===== src/rtl/wb_mem_arbiter.sv =====
// Two-master round-robin Wishbone classic arbiter in front of one shared memory slave.
// The grant is held for the owner's whole cycle; a slave that never acks is cut off with a bus error.
module wb_mem_arbiter #(
  parameter int ADDR_WIDTH     = 32,
  parameter int DATA_WIDTH     = 32,
  parameter int TIMEOUT_CYCLES = 255
) (
  input  logic                    sys_clk,
  input  logic                    rst_n,

  input  logic                    m0_cyc,
  input  logic                    m0_stb,
  input  logic                    m0_we,
  input  logic [DATA_WIDTH/8-1:0] m0_wstrb,
  input  logic [ADDR_WIDTH-1:0]   m0_addr,
  input  logic [DATA_WIDTH-1:0]   m0_data_i,
  output logic [DATA_WIDTH-1:0]   m0_data_o,
  output logic                    m0_ack,
  output logic                    m0_err,

  input  logic                    m1_cyc,
  input  logic                    m1_stb,
  input  logic                    m1_we,
  input  logic [DATA_WIDTH/8-1:0] m1_wstrb,
  input  logic [ADDR_WIDTH-1:0]   m1_addr,
  input  logic [DATA_WIDTH-1:0]   m1_data_i,
  output logic [DATA_WIDTH-1:0]   m1_data_o,
  output logic                    m1_ack,
  output logic                    m1_err,

  output logic                    s_cyc,
  output logic                    s_stb,
  output logic                    s_we,
  output logic [DATA_WIDTH/8-1:0] s_wstrb,
  output logic [ADDR_WIDTH-1:0]   s_addr,
  output logic [DATA_WIDTH-1:0]   s_data_o,
  input  logic [DATA_WIDTH-1:0]   s_data_i,
  input  logic                    s_ack,

  output logic [1:0]              grant
);

  localparam int SW    = DATA_WIDTH / 8;
  localparam int CNT_W = $clog2(TIMEOUT_CYCLES + 1);
  localparam logic [CNT_W-1:0] CNT_MAX = CNT_W'(TIMEOUT_CYCLES);

  typedef enum logic [1:0] {
    ST_IDLE,
    ST_BUSY,
    ST_ERR
  } state_t;

  state_t           state_reg;
  logic             owner_reg;
  logic             last_reg;
  logic [CNT_W-1:0] wait_cnt_reg;

  logic [1:0]            cyc_vec;
  logic [1:0]            stb_vec;
  logic [1:0]            we_vec;
  logic [1:0]            req_vec;
  logic [1:0]            ack_vec;
  logic [1:0]            err_vec;
  logic [SW-1:0]         wstrb_arr [2];
  logic [ADDR_WIDTH-1:0] addr_arr  [2];
  logic [DATA_WIDTH-1:0] wdata_arr [2];

  assign cyc_vec      = {m1_cyc, m0_cyc};
  assign stb_vec      = {m1_stb, m0_stb};
  assign we_vec       = {m1_we, m0_we};
  assign req_vec      = cyc_vec & stb_vec;
  assign wstrb_arr[0] = m0_wstrb;
  assign wstrb_arr[1] = m1_wstrb;
  assign addr_arr[0]  = m0_addr;
  assign addr_arr[1]  = m1_addr;
  assign wdata_arr[0] = m0_data_i;
  assign wdata_arr[1] = m1_data_i;

  logic busy;
  logic owner_cyc;
  logic owner_stb;

  assign busy      = (state_reg == ST_BUSY);
  assign owner_cyc = cyc_vec[owner_reg];
  assign owner_stb = stb_vec[owner_reg];

  always_ff @(posedge sys_clk) begin
    if (!rst_n) begin
      state_reg    <= ST_IDLE;
      owner_reg    <= 1'b0;
      last_reg     <= 1'b1;
      wait_cnt_reg <= '0;
    end else begin
      case (state_reg)
        ST_IDLE: begin
          if (|req_vec) begin
            // On contention the master that did not own the bus last time wins.
            owner_reg    <= (&req_vec) ? ~last_reg : req_vec[1];
            wait_cnt_reg <= '0;
            state_reg    <= ST_BUSY;
          end
        end
        ST_BUSY: begin
          // Release beats ack, and ack beats timeout.
          if (!owner_cyc) begin
            last_reg  <= owner_reg;
            state_reg <= ST_IDLE;
          end else if (s_ack) begin
            wait_cnt_reg <= '0;
          end else if (wait_cnt_reg == CNT_MAX) begin
            state_reg <= ST_ERR;
          end else if (owner_stb) begin
            wait_cnt_reg <= wait_cnt_reg + 1'b1;
          end
        end
        ST_ERR: begin
          last_reg  <= owner_reg;
          state_reg <= ST_IDLE;
        end
        default: begin
          state_reg <= ST_IDLE;
        end
      endcase
    end
  end

  // The owner's request passes straight through to the slave only while BUSY.
  assign s_cyc    = busy & owner_cyc;
  assign s_stb    = busy & owner_stb;
  assign s_we     = busy & we_vec[owner_reg];
  assign s_wstrb  = busy ? wstrb_arr[owner_reg] : '0;
  assign s_addr   = busy ? addr_arr[owner_reg]  : '0;
  assign s_data_o = busy ? wdata_arr[owner_reg] : '0;

  genvar gi;
  generate
    for (gi = 0; gi < 2; gi++) begin : g_master
      assign grant[gi]   = (state_reg != ST_IDLE) && (owner_reg == 1'(gi));
      assign ack_vec[gi] = busy && (owner_reg == 1'(gi)) && s_ack;
      assign err_vec[gi] = (state_reg == ST_ERR) && (owner_reg == 1'(gi));
    end
  endgenerate

  assign m0_ack    = ack_vec[0];
  assign m1_ack    = ack_vec[1];
  assign m0_err    = err_vec[0];
  assign m1_err    = err_vec[1];
  assign m0_data_o = s_data_i;
  assign m1_data_o = s_data_i;

endmodule


===== config.mk =====
export PLATFORM = ihp-sg13g2
export DESIGN_NAME = wb_mem_arbiter
export DESIGN_NICKNAME = d
export VERILOG_FILES = /design/src/rtl/wb_mem_arbiter.sv
export SDC_FILE = /design/constraint.sdc
export NUM_CORES = 1
export LEC_CHECK = 0
export ABC_AREA = 1
export BUFFER_PORTS_ARGS = -buffer_cell sg13g2_buf_2
export CAP_MARGIN = 20
export CORE_MARGIN = 18
export CORE_UTILIZATION = 34
export DETAILED_ROUTE_END_ITERATION = 6
export PLACE_DENSITY = 0.84
export SYNTH_ARGS = -nofsm -noshare
export SYNTH_HDL_FRONTEND = slang
export SYNTH_SLANG_ARGS = --single-unit

===== constraint.sdc =====
create_clock -name sys_clk -period 1.7 [get_ports sys_clk]
set_clock_uncertainty 0.2 [all_clocks]
set_input_delay 0.255 -clock sys_clk [delete_from_list [all_inputs] [get_ports sys_clk]]
set_output_delay 0.255 -clock sys_clk [all_outputs]
set_load 0.03 [all_outputs]

==> summary.md, run 1 <==
| Metric | Value |
|---|---|
| Area growth syn-to-layout | 52.8% |
| GRT overflow | 0 |
| CP arrival | 1.15 ns |
| 1st-iter DRT viols | 164 |
| Critical Path Start | state_reg[0] |
| Global Route Usage Sum | 9.86% |
| Pin count of the biggest net entering global routing | 9 |
| Max-fanout violation count | 0 |
| FF-to-FF End | wait_cnt_reg[3] |
| Diode count | 0 |
| Worst-margin pin slew | 0.182 ns |
| Tapcell count | 0 |
| Max-slew headroom | 92.7% |
| CTS sink cnt | 12 |
| Fin. Hold Viols | 0 |
| Full die area | 0.0188 mm^2 |
| Setup violations, final | 0 |
| Worst Path Max Fanout | 7 |
| Hold path startpoint | rst_n |
| Clock Root Buffer | buf_4 |
| CORE AREA | 0.00991 mm^2 |
| Worst Hold Class | in2reg |
| Global placement routability congestion | 0.640 |
| Worst VDD drop | 0.00293 V |
| Leading post-synthesis cells by cell area | o21ai_1, nand2_1, dfrbpq_1 |
| Status | completed |
| R2R cell count | 11 |
| Die Y | 137 um |
| Remaining DRCs | 0 |
| Worst reg-to-reg setup slack | 0.21 ns |
| Crit path kind | reg2out |
| Final period utilization | 94.6% |
| Final HPWL DP | 13.1 mm |
| Power per cell area | 192 mW/mm^2 |
| Synth Cell Area | 0.00349 mm^2 |
| Initial antenna violation count | 0 |
| Min Tclk post-route | 1.61 ns |
| Slew Viols, Final | 0 |
| Fill cells | 607 |
| Port-buffer cells | 221 |
| Cell Rows | 26 |
| Clock buffer depth | 2 |
| Via Count | 2,910 |
| Number of global-route vias before repair | 2,860 |
| Final WS setup | 0.0922 ns |
| Synth warnings | 1 |
| Setup TNS | 0 ns |
| Hold EP | wait_cnt_reg[2] |
| Max Cap Viol | 0 |
| Post-synth top area share | 19.3% |
| Multi-input logic area | 0.00183 mm^2 |
| Seq/Total Area, Yosys | 16.9% |
| Max FFs per register | 8 |
| Hold-fix buffers, CTS | 0 |
| Syn_area_per_cell | 8.76 um^2 |
| Initial core utilization | 35.2% |
| Clock latency on the worst-skew pair | 0.17 ns |
| Reg area | 588 um^2 |
| Synth Instances | 398 |
| # H-tree levels | 1 |
| I/O pins | 318 |
| Chip Width | 137 um |
| Yosys top cell by area | o21ai_1 |
| DP Worst Slack | 0.139 ns |
| Clock buffer count from CTS | 3 |
| Worst path required time | 1.24 ns |
| First-pass GRT wire length | 21.0 mm |
| Fraction of layout cells with a size suffix above 1 | 42.4% |
| Drt total wl | 14.5 mm |
| CP Capture Type | output port |
| TritonRoute pass-1 iters | 4 |
| Hold Path Depth | 3 |
| Final ANT Viol Nets | 0 |
| Vias/cell | 5.02 |
| FMAX | 622 MHz |
| Yosys reg bits | 12 |
| CP Launch Type | flop |
| Wire length per cell | 25.0 um |
| Cell leakage power | 320 nW |
| Clock-pin transition on the worst setup and hold timing paths | 0.04 ns |
| TritonCTS clock tree | built |
| Number of unique standard cell types used by synthesis | 21 |
| Fin util | 53.8% |
| Worst r2r src | state_reg[0] |
| Nets | 759 |
## synth_stat cells, drive strengths merged
library cell	instances
dfrbpq	12
nand2	93
buf	82
tiehi	1
inv	83
nor2	21
a22oi	1
nand3b	1
a21o	1
nor3	6
o21ai	74
nand3	8
nand4	2
nand2b	2
nor2b	2
a21oi	9
## through the flow
stage	cells	total power [mW]	hold WS, ns	area (um^2)
after floorplan	409	0.758	0.0721	3570
after global placement	576	0.877	0.0983	5210
after detailed placement	576	0.888	0.0984	5210
after CTS	579	1.01	0.0591	5260
after global routing	580	1.08	0.0730	5330
final	580	1.02	0.0624	5330
## critical path, cell delays in order (launching register included)
cell and delay (ns):
dfrbpq_1 0.19, inv_1 0.05, nor2_2 0.07, inv_1 0.06, nor2_2 0.06, buf_8 0.09
buf_2 0.09, buf_4 0.12, nand2_1 0.06, o21ai_1 0.05, buf_2 0.14
## cell type report
type,instances,area share (%)
multi-input cells,220,34.3
flip-flops and latches,12,11.0
tie cells,12,1.63
inverters,83,8.48
repair buffers,250,43.8
clock buffers,3,0.817
## power breakdown
part	internal [mW]	switching (mW)	total [mW]
combinational	0.210	0.286	0.497
clock	0.0649	0.0556	0.121
sequential	0.398	0.00688	0.404
total	0.673	0.348	1.02
## timing repair
action / 4_1_cts / 5_1_grt
gates resized for setup: 5 / 12
setup buffers: 0 / 1
endpoints found under the setup margin: 30 / 44
pin swaps: 0 / 2
## layout by cell type, fill, tap and decap left out, drive strengths merged
cell    synthesis  final
a21o            1      1
a21oi           9      9
a22oi           1      1
buf            82    253
dfrbpq         12     12
inv            83     83
nand2          93     93
nand2b          2      2
nand3           8      8
nand3b          1      1
nand4           2      2
nor2           21     21
nor2b           2      2
nor3            6      6
o21ai          74     74
tiehi           1     12
## layer usage
metal / share of wire, % / up-vias / routed length [um] / GRT usage, %
Metal1: - / 1504 / - / -
Metal2: 48 / 1321 / 6940 / 22.1
Metal3: 49 / 85 / 7120 / 17.7
Metal4: 2.9 / 0 / 415 / 0.0246
Metal5: 0 / - / 0 / 0
## worst max-delay path by stage
| stage | to | cells after the start |
|---|---|---|
| finish | s_addr[9] | 10 |
| global route | s_addr[26] | 9 |
| CTS | s_data_o[17] | 10 |
| detailed placement | s_data_o[17] | 10 |
| global placement | wait_cnt_reg[3] | 11 |
| floorplan | s_data_o[21] | 9 |
## cell families after synthesis
group                  count (synthesis)  synth area share (%)
AO/OA/AOI/OAI                         85                  22.3
buffers and inverters                165                  30.6
flip-flops                            12                  16.9
AND/OR/NAND/NOR                      135                  30.0
other                                  1                 0.208
Note: power is estimated with default switching activity, not from simulation.
==> run 2: changes to the inputs <==
--- a/config.mk
+++ b/config.mk
@@ -10,6 +10,7 @@
 export CAP_MARGIN = 20
 export CORE_MARGIN = 18
 export CORE_UTILIZATION = 34
+export CTS_BUF_LIST = sg13g2_buf_16
 export DETAILED_ROUTE_END_ITERATION = 6
 export PLACE_DENSITY = 0.84
 export SYNTH_ARGS = -nofsm -noshare
==> summary.md, run 2 (synthesized netlist as in run 1, its figures left out) <==
| Metric | Value |
|---|---|
| Status | completed |
| Final ANT Viol Nets | 0 |
| First-pass GRT wire length | 21.1 mm |
| Crit path kind | reg2out |
| Diode count | 0 |
| Worst Hold Class | reg2reg |
| R2R cell count | 9 |
| Clock latency on the worst-skew pair | 0.12 ns |
| Worst reg-to-reg setup slack | 0.21 ns |
| CP most frequent cell | buf_4 |
| Multi-input logic area | 0.00183 mm^2 |
| Area growth syn-to-layout | 54.3% |
| Final HPWL DP | 13.1 mm |
| Fill cells | 599 |
| Number of global-route vias before repair | 2,862 |
| Critical-path top delay cell | dfrbpq_1 |
| Clock-pin transition on the worst setup and hold timing paths | 0.02 ns |
| FF-to-FF End | wait_cnt_reg[3] |
| 1st-iter DRT viols | 166 |
| Most frequent cells in the layout | buf_2, nand2_1, inv_1 |
| GR Layer Usage Metal2 | 22.4% |
| CP arrival | 1.14 ns |
| Placed Area | 0.00521 mm^2 |
| FMAX | 627 MHz |
| CORE AREA | 0.00991 mm^2 |
| # H-tree levels | 1 |
| Worst path required time | 1.24 ns |
| GRT overflow | 0 |
| Port-buffer cells | 221 |
| Max-slew headroom | 92.5% |
| Drt total wl | 14.5 mm |
| Slew Viols, Final | 0 |
| Worst-margin pin slew | 0.188 ns |
| Tapcell count | 0 |
| CP max stage delay | 0.18 ns |
| Clock buffer count from CTS | 3 |
| Power per cell area | 229 mW/mm^2 |
| Clock Root Buffer | buf_16 |
| Metal4 usage | 0.0246% |
| Most Used Layer, Global Route | Metal2 |
| Cell leakage power | 318 nW |
| Max Cap Viol | 0 |
| Design area | 0.00538 mm^2 |
| Global placement routability congestion | 0.640 |
| Worst r2r src | wait_cnt_reg[1] |
| Cell Chain, Critical Path | inv_1 -> nor2_2 -> nand2_1 -> buf_4 -> buf_4 -> buf_1 -> o21ai_1 -> buf_2 |
| Full die area | 0.0188 mm^2 |
| Reg area | 588 um^2 |
| Remaining DRCs | 0 |
| Wire length per cell | 25.1 um |
| Clock buffer depth | 2 |
| Pin count of the biggest net entering global routing | 9 |
| Global Route Usage Sum | 9.95% |
| TritonCTS clock tree | built |
| Metal3 usage | 17.8% |
| Min Tclk post-route | 1.59 ns |
| Fin. Hold Viols | 0 |
| Critical Path Start | state_reg[0] |
| Leading cell type in the layout, fill and taps excluded | buf_2 |
| Max FFs per register | 8 |
| Worst VDD drop | 0.00408 V |
| Cell Rows | 26 |
| Fraction of layout cells with a size suffix above 1 | 42.1% |
| Hold-fix buffers, CTS | 0 |
| Max-fanout violation count | 0 |
| CP Capture Type | output port |
| Worst Path Max Fanout | 8 |
| Die Y | 137 um |
| Worst Setup EP | s_data_o[17] |
| Final period utilization | 93.8% |
| Vias/cell | 5.00 |
| I/O pins | 318 |
| Nets | 758 |
| Unrepaired setup endpoints after global routing | no |
| Setup violations, final | 0 |
| CTS sink cnt | 12 |
| Chip Width | 137 um |
| Setup TNS | 0 ns |
| Initial antenna violation count | 0 |
| Via Count | 2,897 |
| CP Launch Type | flop |
| Initial core utilization | 35.2% |
| TritonRoute pass-1 iters | 5 |
run 2: area by class of cell:
class	instances	share of cell area, %
Timing Repair Buffer	249	42.6
Multi-Input combinational cell	220	34.0
Sequential cell	12	10.9
Inverter	83	8.40
Clock buffer	3	2.53
Tie cell	12	1.62
run 2: power by group:
group          total [mW]  switching [mW]  internal [mW]
clock               0.336          0.0793          0.257
combinational       0.491           0.286          0.204
sequential          0.407         0.00711          0.400
run 2: timing repair:
item / in CTS / in global routing
gates resized for setup: 1 / 10
setup endpoints to repair: 1 / 30
gates cloned: 0 / 0
setup buffers: 0 / 0
pin swaps: 0 / 0
run 2: per-stage QoR:
stage	utilization [%]	setup slack (ns)	hold WS [ns]	power (mW)	std cells
floorplan	-	0.303	0.0721	0.758	409
global placement	52.5	0.171	0.0983	0.877	576
detailed placement	52.5	0.139	0.0984	0.888	576
CTS	53.9	0.0167	0.103	1.23	579
global route	54.3	0.00303	0.132	1.29	579
finish	54.3	0.105	0.107	1.23	579
run 2: critical path: cells and delay by family (launching register included):
family                 cells  cell delay [ns]
buffers and inverters      5             0.56
flip-flops                 1             0.18
AO/OA/AOI/OAI              1             0.15
AND/OR/NAND/NOR            2             0.13
run 2: worst min path at each step:
stage	slack [ns]	startpoint	end	depth (start not counted)
floorplan	0.07	wait_cnt_reg[7]	wait_cnt_reg[7]	2
global placement	0.1	wait_cnt_reg[3]	wait_cnt_reg[3]	2
detailed placement	0.1	wait_cnt_reg[7]	wait_cnt_reg[7]	2
CTS	0.10	wait_cnt_reg[7]	wait_cnt_reg[7]	2
global route	0.13	rst_n	wait_cnt_reg[2]	3
finish	0.11	wait_cnt_reg[7]	wait_cnt_reg[7]	2
run 2: metal layers:
metal / routed length, um / vias to the layer above
Metal5: 5 / -
Metal4: 221 / 2
Metal3: 7200 / 69
Metal2: 7120 / 1325
Metal1: - / 1501
